## config.mk

```make
export PLATFORM = ihp-sg13g2
export DESIGN_NAME = alu_pipe_seq
export DESIGN_NICKNAME = d
export VERILOG_FILES = /design/src/rtl/alu_pkg.sv /design/src/rtl/alu_pipe_seq_core.sv /design/src/rtl/alu_pipe_seq.sv
export SDC_FILE = /design/constraint.sdc
export NUM_CORES = 1
export LEC_CHECK = 0
export BUFFER_PORTS_ARGS = -buffer_cell sg13g2_buf_2
export CORE_ASPECT_RATIO = 0.9
export CORE_UTILIZATION = 50
export DETAILED_ROUTE_END_ITERATION = 8
export GPL_ROUTABILITY_DRIVEN = 0
export HOLD_SLACK_MARGIN = 0.06
export PLACE_DENSITY = 0.7
export SYNTH_ARGS = -nofsm -noshare
export SYNTH_HDL_FRONTEND = slang
export SYNTH_SLANG_ARGS = --single-unit
```

## constraint.sdc

```tcl
create_clock -name clk -period 2.6 [get_ports clk]
set_input_delay 0.39 -clock clk [delete_from_list [all_inputs] [get_ports clk]]
set_output_delay 0.39 -clock clk [all_outputs]
set_load 0.02 [all_outputs]
```

## src/rtl/alu_pkg.sv

```systemverilog
// Shared definitions for the pipelined ALU: function-select codes, class
// decode masks and the controller state type.
package alu_pkg;

  localparam logic [4:0] FS_ZERO   = 5'b00000;
  localparam logic [4:0] FS_NOR    = 5'b00001;
  localparam logic [4:0] FS_NAB    = 5'b00010;
  localparam logic [4:0] FS_NOTA   = 5'b00011;
  localparam logic [4:0] FS_ANB    = 5'b00100;
  localparam logic [4:0] FS_NOTB   = 5'b00101;
  localparam logic [4:0] FS_XOR    = 5'b00110;
  localparam logic [4:0] FS_NAND   = 5'b00111;
  localparam logic [4:0] FS_AND    = 5'b01000;
  localparam logic [4:0] FS_XNOR   = 5'b01001;
  localparam logic [4:0] FS_PASSB  = 5'b01010;
  localparam logic [4:0] FS_ORNA   = 5'b01011;
  localparam logic [4:0] FS_PASSA  = 5'b01100;
  localparam logic [4:0] FS_ORNB   = 5'b01101;
  localparam logic [4:0] FS_OR     = 5'b01110;
  localparam logic [4:0] FS_ONES   = 5'b01111;
  localparam logic [4:0] FS_INCC   = 5'b10000;
  localparam logic [4:0] FS_NEG    = 5'b10001;
  localparam logic [4:0] FS_INC    = 5'b10010;
  localparam logic [4:0] FS_CSUBA  = 5'b10011;
  localparam logic [4:0] FS_ADD    = 5'b10100;
  localparam logic [4:0] FS_BSUBA  = 5'b10101;
  localparam logic [4:0] FS_SUB    = 5'b10110;
  localparam logic [4:0] FS_NADD   = 5'b10111;
  localparam logic [4:0] FS_SHL    = 5'b11000;
  localparam logic [4:0] FS_SHR    = 5'b11001;
  localparam logic [4:0] FS_SAR    = 5'b11011;
  localparam logic [4:0] FS_ROT    = 5'b11100;

  localparam logic [4:0] FS_LOGIC_MASK = 5'b10000;
  localparam logic [4:0] FS_LOGIC_VAL  = 5'b00000;
  localparam logic [4:0] FS_CLASS_MASK = 5'b11000;
  localparam logic [4:0] FS_ARITH_VAL  = 5'b10000;
  localparam logic [4:0] FS_SHIFT_VAL  = 5'b11000;

  typedef enum logic {IDLE = 1'b0, SHIFT = 1'b1} state_t;

  function automatic logic is_logic(input logic [4:0] fs);
    return (fs & FS_LOGIC_MASK) == FS_LOGIC_VAL;
  endfunction

  function automatic logic is_arith(input logic [4:0] fs);
    return (fs & FS_CLASS_MASK) == FS_ARITH_VAL;
  endfunction

  function automatic logic is_shift(input logic [4:0] fs);
    return (fs & FS_CLASS_MASK) == FS_SHIFT_VAL;
  endfunction

endpackage

```

## src/rtl/alu_pipe_seq_core.sv

```systemverilog
// Combinational logic/arithmetic evaluation; shift codes yield zeros here
// because shifting is handled by the sequencer.
module alu_core
  import alu_pkg::*;
#(
  parameter int unsigned WIDTH = 16
) (
  input  logic [4:0]       fs,
  input  logic [WIDTH-1:0] a,
  input  logic [WIDTH-1:0] b,
  input  logic             cin,
  output logic [WIDTH-1:0] f,
  output logic             cout,
  output logic             v
);

  logic [WIDTH-1:0] x;
  logic [WIDTH-1:0] y;
  logic             c;
  logic [WIDTH:0]   sum;

  always_comb begin
    f    = '0;
    cout = 1'b0;
    v    = 1'b0;
    x    = '0;
    y    = '0;
    c    = 1'b0;
    sum  = '0;
    if (is_logic(fs)) begin
      // FS[3:0] is the truth table of the bitwise function, indexed by {a,b}
      for (int unsigned i = 0; i < WIDTH; i++) begin
        f[i] = fs[{a[i], b[i]}];
      end
    end else if (is_arith(fs)) begin
      case (fs[2:0])
        3'd0: begin x = a;  y = '0;          c = cin;  end
        3'd1: begin x = ~a; y = '0;          c = 1'b1; end
        3'd2: begin x = a;  y = WIDTH'(1);   c = cin;  end
        3'd3: begin x = ~a; y = WIDTH'(1);   c = cin;  end
        3'd4: begin x = a;  y = b;           c = cin;  end
        3'd5: begin x = ~a; y = b;           c = cin;  end
        3'd6: begin x = a;  y = ~b;          c = cin;  end
        default: begin x = ~a; y = ~b;       c = cin;  end
      endcase
      sum  = {1'b0, x} + {1'b0, y} + {{WIDTH{1'b0}}, c};
      f    = sum[WIDTH-1:0];
      cout = sum[WIDTH];
      v    = (x[WIDTH-1] == y[WIDTH-1]) && (sum[WIDTH-1] != x[WIDTH-1]);
    end
  end

endmodule

```

## src/rtl/alu_pipe_seq.sv

```systemverilog
// Registered ALU with valid/ready handshakes, status flags and an iterative
// one-bit-per-cycle shifter.
module alu_pipe_seq
  import alu_pkg::*;
#(
  parameter  int unsigned WIDTH = 16,
  localparam int unsigned SHW   = $clog2(WIDTH)
) (
  input  logic             clk,
  input  logic             rst_n,
  input  logic             in_valid,
  output logic             in_ready,
  input  logic [4:0]       FS,
  input  logic [WIDTH-1:0] A,
  input  logic [WIDTH-1:0] B,
  input  logic             Cin,
  input  logic [SHW-1:0]   SHAMT,
  output logic             out_valid,
  input  logic             out_ready,
  output logic [WIDTH-1:0] F,
  output logic             Cout,
  output logic             Z,
  output logic             N,
  output logic             V,
  output logic             busy
);

  state_t           state_q, state_d;
  logic [WIDTH-1:0] work_q, work_d;
  logic [SHW-1:0]   cnt_q, cnt_d;
  logic [2:0]       mode_q, mode_d;
  logic             cin_q, cin_d;
  logic             out_valid_q, out_valid_d;
  logic [WIDTH-1:0] f_q, f_d;
  logic             cout_q, cout_d;
  logic             z_q, z_d;
  logic             n_q, n_d;
  logic             v_q, v_d;

  logic [WIDTH-1:0] core_f;
  logic             core_cout;
  logic             core_v;
  logic [WIDTH-1:0] step_w;
  logic             step_out;
  logic             accept;
  logic             last_step;
  logic             wr;
  logic [WIDTH-1:0] res_f;
  logic             res_c;
  logic             res_v;

  alu_core #(.WIDTH(WIDTH)) u_core (
    .fs   (FS),
    .a    (A),
    .b    (B),
    .cin  (Cin),
    .f    (core_f),
    .cout (core_cout),
    .v    (core_v)
  );

  assign in_ready  = (state_q == IDLE) && (!out_valid_q || out_ready);
  assign accept    = in_valid && in_ready;
  assign last_step = (cnt_q == SHW'(1));
  assign busy      = (state_q == SHIFT);
  assign out_valid = out_valid_q;
  assign F         = f_q;
  assign Cout      = cout_q;
  assign Z         = z_q;
  assign N         = n_q;
  assign V         = v_q;

  // mode bit 0 = right, bit 1 = arithmetic fill, bit 2 = rotate
  always_comb begin
    step_w   = work_q;
    step_out = 1'b0;
    if (!mode_q[0]) begin
      step_out = work_q[WIDTH-1];
      step_w   = {work_q[WIDTH-2:0], mode_q[2] ? work_q[WIDTH-1] : cin_q};
    end else begin
      step_out = work_q[0];
      step_w   = {mode_q[2] ? work_q[0] : (mode_q[1] & work_q[WIDTH-1]),
                  work_q[WIDTH-1:1]};
    end
  end

  always_comb begin
    state_d     = state_q;
    work_d      = work_q;
    cnt_d       = cnt_q;
    mode_d      = mode_q;
    cin_d       = cin_q;
    out_valid_d = out_valid_q && !out_ready;
    f_d         = f_q;
    cout_d      = cout_q;
    z_d         = z_q;
    n_d         = n_q;
    v_d         = v_q;
    wr          = 1'b0;
    res_f       = '0;
    res_c       = 1'b0;
    res_v       = 1'b0;
    unique case (state_q)
      IDLE: begin
        if (accept) begin
          if (is_shift(FS)) begin
            if (SHAMT == '0) begin
              wr    = 1'b1;
              res_f = A;
            end else begin
              work_d  = A;
              cnt_d   = SHAMT;
              mode_d  = FS[2:0];
              cin_d   = Cin;
              state_d = SHIFT;
            end
          end else begin
            wr    = 1'b1;
            res_f = core_f;
            res_c = core_cout;
            res_v = core_v;
          end
        end
      end
      SHIFT: begin
        // Only the result-writing step waits for a held output slot
        if (!(last_step && out_valid_q && !out_ready)) begin
          work_d = step_w;
          cnt_d  = cnt_q - SHW'(1);
          if (last_step) begin
            wr      = 1'b1;
            res_f   = step_w;
            res_c   = step_out;
            state_d = IDLE;
          end
        end
      end
      default: state_d = IDLE;
    endcase
    if (wr) begin
      out_valid_d = 1'b1;
      f_d         = res_f;
      cout_d      = res_c;
      v_d         = res_v;
      z_d         = (res_f == '0);
      n_d         = res_f[WIDTH-1];
    end
  end

  always_ff @(posedge clk) begin
    if (!rst_n) begin
      state_q     <= IDLE;
      work_q      <= '0;
      cnt_q       <= '0;
      mode_q      <= '0;
      cin_q       <= 1'b0;
      out_valid_q <= 1'b0;
      f_q         <= '0;
      cout_q      <= 1'b0;
      z_q         <= 1'b0;
      n_q         <= 1'b0;
      v_q         <= 1'b0;
    end else begin
      state_q     <= state_d;
      work_q      <= work_d;
      cnt_q       <= cnt_d;
      mode_q      <= mode_d;
      cin_q       <= cin_d;
      out_valid_q <= out_valid_d;
      f_q         <= f_d;
      cout_q      <= cout_d;
      z_q         <= z_d;
      n_q         <= n_d;
      v_q         <= v_d;
    end
  end

endmodule

```

# [Yosys cells after proc, flatten, opt, wreduce, memory -nomap -nowiden]
# Index checks and enable logic that the tools add are counted.
[word_totals] mem_bits_ro=0 out_inout_bits=23 wordCells=157 memories=0 in_bits=46 regBits=46 latchBits=0 ramBits=0
[op_classes] bitwise_logic=5 reduce_logical=19 div=0 mul=0 n_eq_ne=15 n_lt_le_gt_ge=16 shifts=0 n_mux=88 add_sub_neg=3
[ops] op="$mux W16" n=17
[ops] op="$lt A2 B4 Y1 const B" n=16
[ops] op="$pmux W16 S2" n=2
[ops] op="$pmux W16 S3" n=1
[ops] op="$mux W1" n=44
[ops] op="$bmux W1 S2" n=16
[ops] op="$not A16 Y16" n=2
[ops] op="$add A16 B16 Y17" n=1
[ops] op="$add A17 B1 Y17" n=1
[ops] op="$logic_not A16 Y1" n=1
[ops] op="$mux W4" n=4
[ops] op="$eq A3 B3 Y1 const B" n=3
[ops] op="$pmux W4 S2" n=1
[ops] op="$reduce_and A4 Y1" n=2
[ops] op="$eq A3 B2 Y1 const B" n=2
[ops] op="$logic_and A1 B1 Y1" n=6
[ops] op="$ne A2 B2 Y1 const B" n=3
[ops] op="$pmux W1 S2" n=3
[ops] op="$reduce_or A2 Y1" n=3
[ops] op="$logic_not A5 Y1" n=1
[ops] op="$eq A2 B2 Y1 const B" n=2
[ops] op="$eq A4 B1 Y1 const B" n=1
[ops] op="$logic_not A4 Y1" n=1
[ops] op="$reduce_or A4 Y1" n=1
[ops] op="10 further kinds" n=12

# [Depth between registers and ports, before layout]
# Gate-level depths: netlist (run 1).
[depth] ltp_word=14 depth_mapped=18 depth_no_buf=13

# [Hierarchy]
# A second synthesis (run 1) with hierarchy kept.
[unflattened] hier_cells=671 hier_area_um2=8987.6
[by_module_without_submodules] mod="alu_pipe_seq" cells_each=333 area_per_inst_um2=4998.1 n_inst=1 seq_area_each_um2=2204.5
[by_module_without_submodules] mod="alu_core" cells_each=338 area_per_inst_um2=3989.5 n_inst=1 seq_area_each_um2=0.0

# [Worst setup path after synthesis (run 1)]
# Ideal clock, no wire load.
[synth_path] kind="input port to flip-flop" from="input port FS[0]" to="register z_q (netlist: Z)" setup_time_ns=0.129 path_buffers=4 setup_slack_ns=0.248 stages=16 arrival_time_ns=2.223 cell_sequence="buf_4 -> buf_4 -> xnor2_1 -> xnor2_1 -> nor3_2 -> nand4_1 -> a21o_1 -> buf_8 -> a221oi_1 -> or3_1 -> buf_4 -> a21o_2 -> nor3_2 -> a221oi_1 -> nand4_1 -> o21ai_1"
[synth_via] elab_chain_len=13 elab_cells_between_ends=60
[synth_lines] element="from (decl)" line="alu_pipe_seq.sv:13" text="input logic [4:0] FS,"
[synth_lines] element="$eq A3 B1 Y1, or another cell as far along" line="alu_pipe_seq_core.sv:36" text="case (fs[2:0])"
[synth_lines] element="$reduce_or A2 Y1 (no source line) / $reduce_or A4 Y1 (equally long branches)"
[synth_lines] element="$pmux W16 S3 / $mux W16 (equally long branches)"
[synth_lines] element="$mux W16" line="alu_pipe_seq_core.sv:35" text="end else if (is_arith(fs)) begin"
[synth_lines] element="$mux W16" line="alu_pipe_seq_core.sv:30" text="if (is_logic(fs)) begin"
[synth_lines] element="$add A16 B16 Y17" line="alu_pipe_seq_core.sv:46" text="sum = {1'b0, x} + {1'b0, y} + {{WIDTH{1'b0}}, c};"
[synth_lines] element="$add A17 B1 Y17" line="alu_pipe_seq_core.sv:46"
[synth_lines] element="$mux W16" line="alu_pipe_seq_core.sv:35"
[synth_lines] element="$mux W16 *" line="alu_pipe_seq_core.sv:30"
[synth_lines] element="$mux W16 *" line="alu_pipe_seq.sv:106" text="if (is_shift(FS)) begin"
[synth_lines] element="$mux W16 *" line="alu_pipe_seq.sv:105" text="if (accept) begin"
[synth_lines] element="$pmux W16 S2 *" line="alu_pipe_seq.sv:103" text="unique case (state_q)"
[synth_lines] element="$logic_not A16 Y1 *" line="alu_pipe_seq.sv:145" text="z_d = (res_f == '0);"
[synth_lines] element="to (signal assigned)" line="alu_pipe_seq.sv:172" text="z_q <= z_d;"
[synth_lines] element="to (decl)" line="alu_pipe_seq.sv:36" text="logic z_q, z_d;"
# Every way passes the cells marked *; elsewhere a longest branch is shown, timed or not. The select of a mux whose other input is x is not followed.
# A chain may end at the register's enable or synchronous reset.

# [Worst setup path after layout (run 1)]
[layout_path] from="input port FS[1]" to="register z_q (netlist: Z)"
# The elaborated chain is that of the path after synthesis.

==> impl_metrics.csv, run 1 <==
group,metric,value,unit
die,fp.dieH,165,µm
layout,mostFrequentLayoutCells,"buf_1, nand2_1, buf_2",
layout,fillers,1068,
die,core_area,0.0185,mm²
min_path,hold_path.class,"reg2reg",
layout,drive_gt1_share,12.3,%
run,cap_violations,0,
setup_path,crit_path_max_fanout,8,
clock_network,cts_tree,"built",
sta,min_period,2470,ps
die,row_count,34,
global_route,grt_use_total,9.58,%
run_status,status,"complete, no violations",
setup_path,cp.required,2640,ps
layout,syn2layout_area_growth,17.1,%
sta,period_share,95.1,%
synth,synth_area,0.00939,mm²
die,die-width,179,µm
sta,hold_violations,0,
setup_path,startpoint_type,"input pin",
clock_network,insertion_delay,180,ps
detailed_routing,route.antenna.remaining_nets,0,
synth,ys_seq_area_share,23.5,%
clock_network,cts-root-buf,"buf_8",
detailed_routing,routed_wl,20900,µm
die,io_pins,69,
clock_network,cts_sinks,45,
setup_path,cp_slowest_cell,"and4_1",
die,die_area,0.0296,mm²
global_route,grt_max_degree,9,
setup_path,arrival,2520,ps
global_route,gr-total-overflow,0,
layout,fin_nets,952,
detailed_routing,vias_per_cell,6.07,
setup_path,critPathBufInv,5,
power_and_ir_drop,leakage,514,nW
setup_path,path_delay_family,"simple AND/OR/NAND/NOR gates",
clock_network,postCtsHoldBufs,0,
synth,synthFlopType,"dfrbpq_1",
setup_path,critical_path_class,"in2reg",
clock_network,clkSlewWorstSetupHoldPaths,30,ps
global_route,antenna_found_initial,0,
sta,slew_headroom,81.2,%
sta,worst_pin_slew,471,ps
clock_network,clockBufferDepth,2,
global_route,grt_pass1_vias,5599,
synth,avgSynthCellArea,13.1,µm²
layout,final_common_cell,"buf_1",
power_and_ir_drop,p_per_area,192,mW/mm²
sta,setup_violations,0,
sta,setup_slack,127,ps
setup_path,crit_chain,"buf_2 -> buf_8 -> xor2_1 -> and2_1 -> a221oi_1 -> o21ai_1 -> buf_1 -> buf_1 -> nand3_1 -> a21oi_1 -> xor2_1 -> o21ai_1 -> nor3_2 -> buf_2 -> and4_1 -> and4_1 -> nand4_1 -> o21ai_1",
sta,rsz0062_at_grt,"false",
sta,drv_fanout,0,
synth,yosys_warnings,1,
die,floorplan.initialDensity,50.7,%
detailed_routing,drt-initial-drc-count,227,
sta,max_freq,404,MHz
global_route,grt_pass1_wl,33600,µm
sta,skew,2.54,ps
sta,final_max_slew_viol_count,0,
placement,dp_hpwl,17100,µm
clock_network,cts_max_level,3,
die,taps,0,
layout,n_antenna_cell,0,
power_and_ir_drop,max-vdd-ir-drop,12200,µV
detailed_routing,wl_per_cell,23.0,µm
placement,dp_slack,-125,ps
setup_path,max_stage_delay,170,ps
synth,ys_ff_latch,45,
synth,syn_inst,718,
detailed_routing,firstDrtPassIters,4,
placement,portBuffers,68,
sta,holdWs,298,ps
detailed_routing,vias,5502,
synth,synthDistinctLibCells,38,
setup_path,end_kind,"flip-flop",
clock_network,cts_inserted_buffers,9,
detailed_routing,post-route-drc-count,0,
setup_path,cpMostUsedCell,"o21ai_1",
## power breakdown
part / switching [mW] / internal, mW / total, mW
clock: 0.176 / 0.258 / 0.434
sequential: 0.0209 / 0.999 / 1.02
combinational: 0.360 / 0.293 / 0.653
total: 0.557 / 1.55 / 2.11
## layer usage
| layer | routed length, µm | global-route usage [%] |
|---|---|---|
| Metal4 | 588 | 0.0154 |
| Metal5 | 8 | 0 |
| Metal3 | 9760 | 15.9 |
| Metal2 | 10600 | 23.1 |
## through the flow
step	cells	total power, mW	instance area (µm²)	util (%)	setup TNS, ps
floorplan	762	1.48	9710	-	0
global placement	888	1.64	10600	57.5	-28.0
detailed placement	888	1.66	10600	57.5	-194
CTS	900	2.10	10900	58.7	0
global route	907	2.21	11000	59.4	0
finish	907	2.11	11000	59.4	0
## area by class of cell
cell class	count	area, µm²	area share, %
tie cells	45	327	2.97
multi-input cells	577	6400	58.2
repair buffers	208	1720	15.6
flip-flops and latches	45	2200	20.1
inverters	20	114	1.04
clock buffers	9	212	1.93
clock inverters	3	16.3	0.149
## logic make-up (layout without fill, tap and decap cells)
family	after synthesis	count (layout)	synth area share, %
AO/OA/AOI/OAI	189	189	20.4
flip-flops	45	45	23.5
other	1	45	0.0773
XOR/XNOR	56	56	8.66
AND/OR/NAND/NOR	286	286	26.4
multiplexers	46	46	12.1
buffers and inverters	95	240	8.89
## synthesized netlist by cell type, types with 17 or more instances
master	number	area, µm²
inv_1	19	103
nor2_1	49	356
mux2_1	31	562
xnor2_1	28	406
nand2_1	79	573
a21oi_1	74	671
nor2b_1	17	154
nand3_1	22	200
xor2_1	28	406
a22oi_1	34	369
or2_1	20	181
buf_1	52	377
dfrbpq_1	45	2200
nand2b_1	31	281
o21ai_1	50	454
## repair_timing
| item | 4_1_cts | 5_1_grt |
|---|---|---|
| resized for setup | 0 | 13 |
| setup buffers | 0 | 7 |
| endpoints found under the setup margin | 0 | 4 |
| endpoints found under the hold margin | 0 | 0 |
## worst paths after layout
kind	startpoint	slack [ps]	depth (start not counted)	to
max	FS[1]	130	18	Z
min	F[9]	300	2	F[9]
max reg2reg	cnt_q[0]	620	11	Z
min reg2reg	F[9]	300	2	F[9]
## worst min-delay path, delay by kind of cell (launching register included)
| family | cells | cell delay [ps] |
|---|---|---|
| AND/OR/NAND/NOR | 1 | 40 |
| flip-flops | 1 | 170 |
| AO/OA/AOI/OAI | 1 | 50 |
## state kept, by name, indices dropped and copies added, names as in the netlist, 3 cells and up
register  count
work_q       16
mode_q        3
cnt_q         4
F            16
Power figures use the tool's default switching activity.
==> inputs of run 2 (changes only) <==
--- a/config.mk
+++ b/config.mk
@@ -12,6 +12,7 @@
 export GPL_ROUTABILITY_DRIVEN = 0
 export HOLD_SLACK_MARGIN = 0.06
 export PLACE_DENSITY = 0.7
+export REMOVE_ABC_BUFFERS = 1
 export SYNTH_ARGS = -nofsm -noshare
 export SYNTH_HDL_FRONTEND = slang
 export SYNTH_SLANG_ARGS = --single-unit
==> run 2 against run 1 <==
Against the previous run: critical path depth is 2 lower; highest routed layer is now Metal4; clock skew barely moved; sequential power hardly changed; hold slack lost 2.1 ps; clock-buffer cell count did not move; largest power group unchanged; worst setup slack worse by 0.94 ps; first-iteration DRC count up 48%; clock power about the same; global-route usage rose by 0.12 points; sequential cell count unchanged.
==> impl_metrics.csv, run 2 (synthesis results as in run 1) <==
group,metric,value,unit
run_status,status,"complete, no violations",
clock_network,postCtsHoldBufs,0,
global_route,grt_use_total,9.70,%
global_route,antenna_found_initial,0,
clock_network,cts_max_level,3,
power_and_ir_drop,p_per_area,194,mW/mm²
global_route,gr-total-overflow,0,
die,taps,0,
sta,fin_tns_setup,0,ps
sta,final_max_slew_viol_count,0,
sta,drv_fanout,0,
clock_network,cts-root-buf,"buf_8",
run,cap_violations,0,
die,floorplan.initialDensity,50.7,%
layout,final-seq-area,0.00220,mm²
die,row_count,34,
sta,setup_violations,0,
layout,fin_nets,931,
layout,multi_input_area,0.00637,mm²
setup_path,startpoint_type,"input pin",
die,core_area,0.0185,mm²
detailed_routing,vias,5475,
layout,syn2layout_area_growth,14.7,%
sta,slew_headroom,86.3,%
placement,dp_hpwl,17700,µm
layout,mostFrequentLayoutCells,"buf_1, buf_2, nand2_1",
layout,final_common_cell,"buf_1",
setup_path,end_kind,"flip-flop",
clock_network,clockBufferDepth,2,
die,die_area,0.0296,mm²
die,io_pins,69,
clock_network,insertion_delay,170,ps
detailed_routing,routed_wl,21400,µm
global_route,grt_max_degree,9,
detailed_routing,wl_metal2,10700,µm
detailed_routing,route.metal4.wl,730,µm
placement,postPlaceCellArea,0.0105,mm²
clock_network,cts_sinks,45,
setup_path,regToRegSetupSlack,580,ps
die,die-width,179,µm
sta,skew,2.34,ps
clock_network,cts_inserted_buffers,9,
layout,fin_util,58.2,%
sta,min_period,2470,ps
sta,hold_violations,0,
detailed_routing,firstDrtPassIters,5,
layout,fillers,1077,
clock_network,cts_tree,"built",
setup_path,crit_path_max_fanout,5,
power_and_ir_drop,max-vdd-ir-drop,4140,µV
setup_path,cp.required,2640,ps
sta,worst_pin_slew,344,ps
sta,max_freq,404,MHz
power_and_ir_drop,total_power,2.09,mW
detailed_routing,post-route-drc-count,0,
global_route,grt_pass1_vias,5435,
layout,drive_gt1_share,12.0,%
setup_path,critical_path_class,"in2reg",
sta,holdWs,296,ps
clock_network,clkSlewWorstSetupHoldPaths,30,ps
detailed_routing,vias_per_cell,6.18,
layout,design_area,0.0108,mm²
die,fp.dieH,165,µm
power_and_ir_drop,leakage,529,nW
setup_path,arrival,2520,ps
detailed_routing,drt-initial-drc-count,337,
detailed_routing,wl_per_cell,24.1,µm
global_route,grt_pass1_wl,33800,µm
min_path,hold_path.class,"reg2reg",
sta,period_share,95.2,%
detailed_routing,dr_wl_metal3,9930,µm
placement,portBuffers,68,
detailed_routing,route.antenna.remaining_nets,0,
layout,n_antenna_cell,0,
==> run 2: worst paths after layout <==
| path | startpoint | to | cells after the start |
|---|---|---|---|
| worst max-delay path | FS[1] | Z | 16 |
| worst min-delay path | V | V | 2 |
| worst max register to register | cnt_q[0] | Z | 12 |
| worst min register to register | V | V | 2 |
==> run 2: layer usage <==
| layer | GRT usage [%] | part of all wire [%] |
|---|---|---|
| Metal2 | 23.4 | 50 |
| Metal3 | 15.9 | 46 |
| Metal4 | 0.231 | 3.4 |
| Metal5 | 0 | 0 |
==> run 2: cell type report <==
type	instances	area share, %
clock buffers	9	1.97
tie cells	45	3.03
repair buffers	187	14.2
multi-input cells	577	59.1
inverters	20	1.06
clock inverters	3	0.152
flip-flops and latches	45	20.5
==> run 2: metrics by stage <==
stage	cells	setup slack (ps)
final	886	126
after floorplan	687	91.4
after detailed placement	871	-73.2
after global placement	871	0.225
after global routing	886	-23.4
after CTS	883	117
==> run 2: timing repair <==
item,in CTS,in global routing
setup endpoints to repair,0,5
setup buffers,0,3
resized for setup,0,7
==> run 2: critical path, stage by stage <==
cell and delay, ps:
buf_2 70, buf_2 120, xnor2_1 110, a21oi_1 80, a221oi_1 190, nand3_1 180
and3_1 130, xnor2_1 120, a221oi_1 240, nand2_1 120, nor4_2 160, buf_2 110
and4_1 150, and4_1 150, nand4_1 110, o21ai_1 100
==> run 2: power breakdown <==
part           switching (mW)  internal (mW)  total, mW
Clock                   0.177          0.258      0.435
Combinational           0.356          0.280      0.635
Sequential             0.0215          0.999       1.02
Total                   0.554           1.54       2.09
==> inputs of run 3 (changes only) <==
--- a/config.mk
+++ b/config.mk
@@ -8,6 +8,7 @@
 export BUFFER_PORTS_ARGS = -buffer_cell sg13g2_buf_2
 export CORE_ASPECT_RATIO = 0.9
 export CORE_UTILIZATION = 50
+export CTS_CLUSTER_SIZE = 4
 export DETAILED_ROUTE_END_ITERATION = 8
 export GPL_ROUTABILITY_DRIVEN = 0
 export HOLD_SLACK_MARGIN = 0.06
==> constraint.sdc (replaced) <==
create_clock -name clk -period 2.7 [get_ports clk]
set_input_delay 0.405 -clock clk [delete_from_list [all_inputs] [get_ports clk]]
set_output_delay 0.405 -clock clk [all_outputs]
set_load 0.02 [all_outputs]
==> run 3 against run 2 <==
Against the previous run: global-route usage about the same; critical path depth unchanged; final cell count decreased by 2.5%; register-to-register slack got worse by 20 ps; sequential share of layout area increased by 0.40 points; critical endpoint unchanged; highest routed layer unchanged.
==> impl_metrics.csv, run 3 (synthesis results as in run 1) <==
group,metric,value,unit
run_status,status,"complete, no violations",
global_route,grt_pass1_wl,33600,µm
clock_network,cts_tree,"built",
layout,n_antenna_cell,0,
clock_network,clkSlewWorstSetupHoldPaths,30,ps
layout,final-seq-area,0.00220,mm²
detailed_routing,vias_per_cell,6.35,
clock_network,cts_sinks,45,
detailed_routing,firstDrtPassIters,4,
placement,placedCellCount,846,
setup_path,cp_slowest_cell,"a21o_2",
global_route,top_usage_layer,"Metal2",
die,row_count,34,
setup_path,crit_path_max_fanout,8,
global_route,grt_max_degree,9,
layout,fillers,1102,
sta,period_share,94.8,%
setup_path,startpoint_type,"input pin",
power_and_ir_drop,p_per_area,190,mW/mm²
global_route,use_metal4,0.138,%
clock_network,clockBufferDepth,2,
placement,portBuffers,68,
layout,design_area,0.0106,mm²
clock_network,insertion_delay,170,ps
setup_path,max_stage_delay,240,ps
clock_network,cts-root-buf,"buf_8",
setup_path,arrival,2600,ps
setup_path,critical_path_class,"in2reg",
sta,max_freq,391,MHz
sta,rsz0062_at_grt,"false",
sta,final_max_slew_viol_count,0,
detailed_routing,wl_per_cell,24.8,µm
setup_path,cp.required,2740,ps
detailed_routing,post-route-drc-count,0,
placement,dp_hpwl,17700,µm
layout,final_common_cell,"buf_1",
global_route,grt_use_total,9.68,%
sta,setup_violations,0,
sta,hold_violations,0,
detailed_routing,vias,5484,
setup_path,crit_chain,"buf_2 -> buf_1 -> and2_1 -> a21oi_1 -> nor4_1 -> a21o_1 -> nand4_1 -> a21o_2 -> buf_1 -> a22oi_1 -> or2_1 -> a21oi_1 -> or4_1 -> xnor2_1 -> a21o_1 -> o21ai_1",
global_route,use_metal3,16.2,%
detailed_routing,drt-initial-drc-count,356,
layout,multi_input_area,0.00635,mm²
die,core_area,0.0185,mm²
die,floorplan.initialDensity,50.7,%
detailed_routing,routed_wl,21500,µm
die,fp.dieH,165,µm
power_and_ir_drop,max-vdd-ir-drop,5510,µV
min_path,hold_path.class,"reg2reg",
sta,skew,4.42,ps
global_route,use_metal2,23.1,%
clock_network,postCtsHoldBufs,0,
die,die-width,179,µm
layout,syn2layout_area_growth,12.5,%
sta,worst_pin_slew,295,ps
die,io_pins,69,
global_route,grt_pass1_vias,5404,
placement,postPlaceCellArea,0.0103,mm²
global_route,gr-total-overflow,0,
layout,final_cells,864,
sta,drv_fanout,0,
detailed_routing,route.antenna.remaining_nets,0,
sta,min_period,2560,ps
setup_path,regToRegSetupSlack,560,ps
clock_network,cts_max_level,3,
clock_network,cts_inserted_buffers,9,
die,die_area,0.0296,mm²
sta,slew_headroom,88.2,%
layout,drive_gt1_share,11.3,%
layout,fin_nets,909,
global_route,antenna_found_initial,0,
layout,fin_util,57.1,%
setup_path,end_kind,"flip-flop",
die,taps,0,
sta,holdWs,297,ps
run,cap_violations,0,
layout,mostFrequentLayoutCells,"buf_1, nand2_1, buf_2",
power_and_ir_drop,leakage,535,nW
## run 3: changes by cell type in the layout (fill, tap and decap cells not counted)
cell / delta
nor4_2: -1
buf_2: -4
buf_1: -17
a21oi_2: -1
a21oi_1: +1
buf_8: -1
nor3_2: -1
nor4_1: +1
nor3_1: +1
## run 3: through the flow
stage | setup slack, ps | power [mW] | TNS, ps
final | 141 | 2.00 | 0
after global routing | 15.7 | 2.10 | 0
after CTS | 168 | 2.00 | 0
after detailed placement | -14.2 | 1.58 | -14.2
after global placement | 53.0 | 1.56 | 0
after floorplan | 191 | 1.36 | 0
## run 3: area by class of cell
type | instances | share of cell area, %
Clock inverter | 3 | 0.155
Tie cell | 45 | 3.09
Clock buffer | 9 | 2.01
Multi-Input combinational cell | 577 | 60.1
Sequential cell | 45 | 20.9
Inverter | 20 | 1.08
Timing Repair Buffer | 165 | 12.7
## run 3: path summary, 6_finish.rpt
| check | from | end | cells after the start |
|---|---|---|---|
| hold / removal | F[10] | F[10] | 2 |
| setup / recovery | FS[2] | Z | 16 |
| setup reg to reg | cnt_q[0] | Z | 12 |
| hold reg to reg | F[10] | F[10] | 2 |
## run 3: power by group
| group | total, mW | switching [mW] | internal, mW |
|---|---|---|---|
| logic | 0.600 | 0.341 | 0.258 |
| clock network | 0.419 | 0.170 | 0.248 |
| registers | 0.983 | 0.0209 | 0.962 |
| total | 2.00 | 0.532 | 1.47 |
## run 3: timing repair
action	4_1_cts	5_1_grt
resized for setup	0	2
setup endpoints to repair	0	1
endpoints found under the hold margin	0	0
setup buffers	0	6
## run 3: worst max-delay path, delay by kind of cell
| kind | cells | cell delay, ps |
|---|---|---|
| compound gates | 7 | 910 |
| xor+xnor | 1 | 130 |
| buf+inv | 3 | 350 |
| simple gates | 5 | 800 |
## run 3: metal layers
| metal | wire length (µm) | vias to the layer above | share of wire (%) |
|---|---|---|---|
| Metal5 | 0 | - | 0 |
| Metal4 | 733 | 0 | 3.4 |
| Metal3 | 10100 | 145 | 47 |
| Metal2 | 10700 | 2539 | 50 |
| Metal1 | - | 2800 | - |
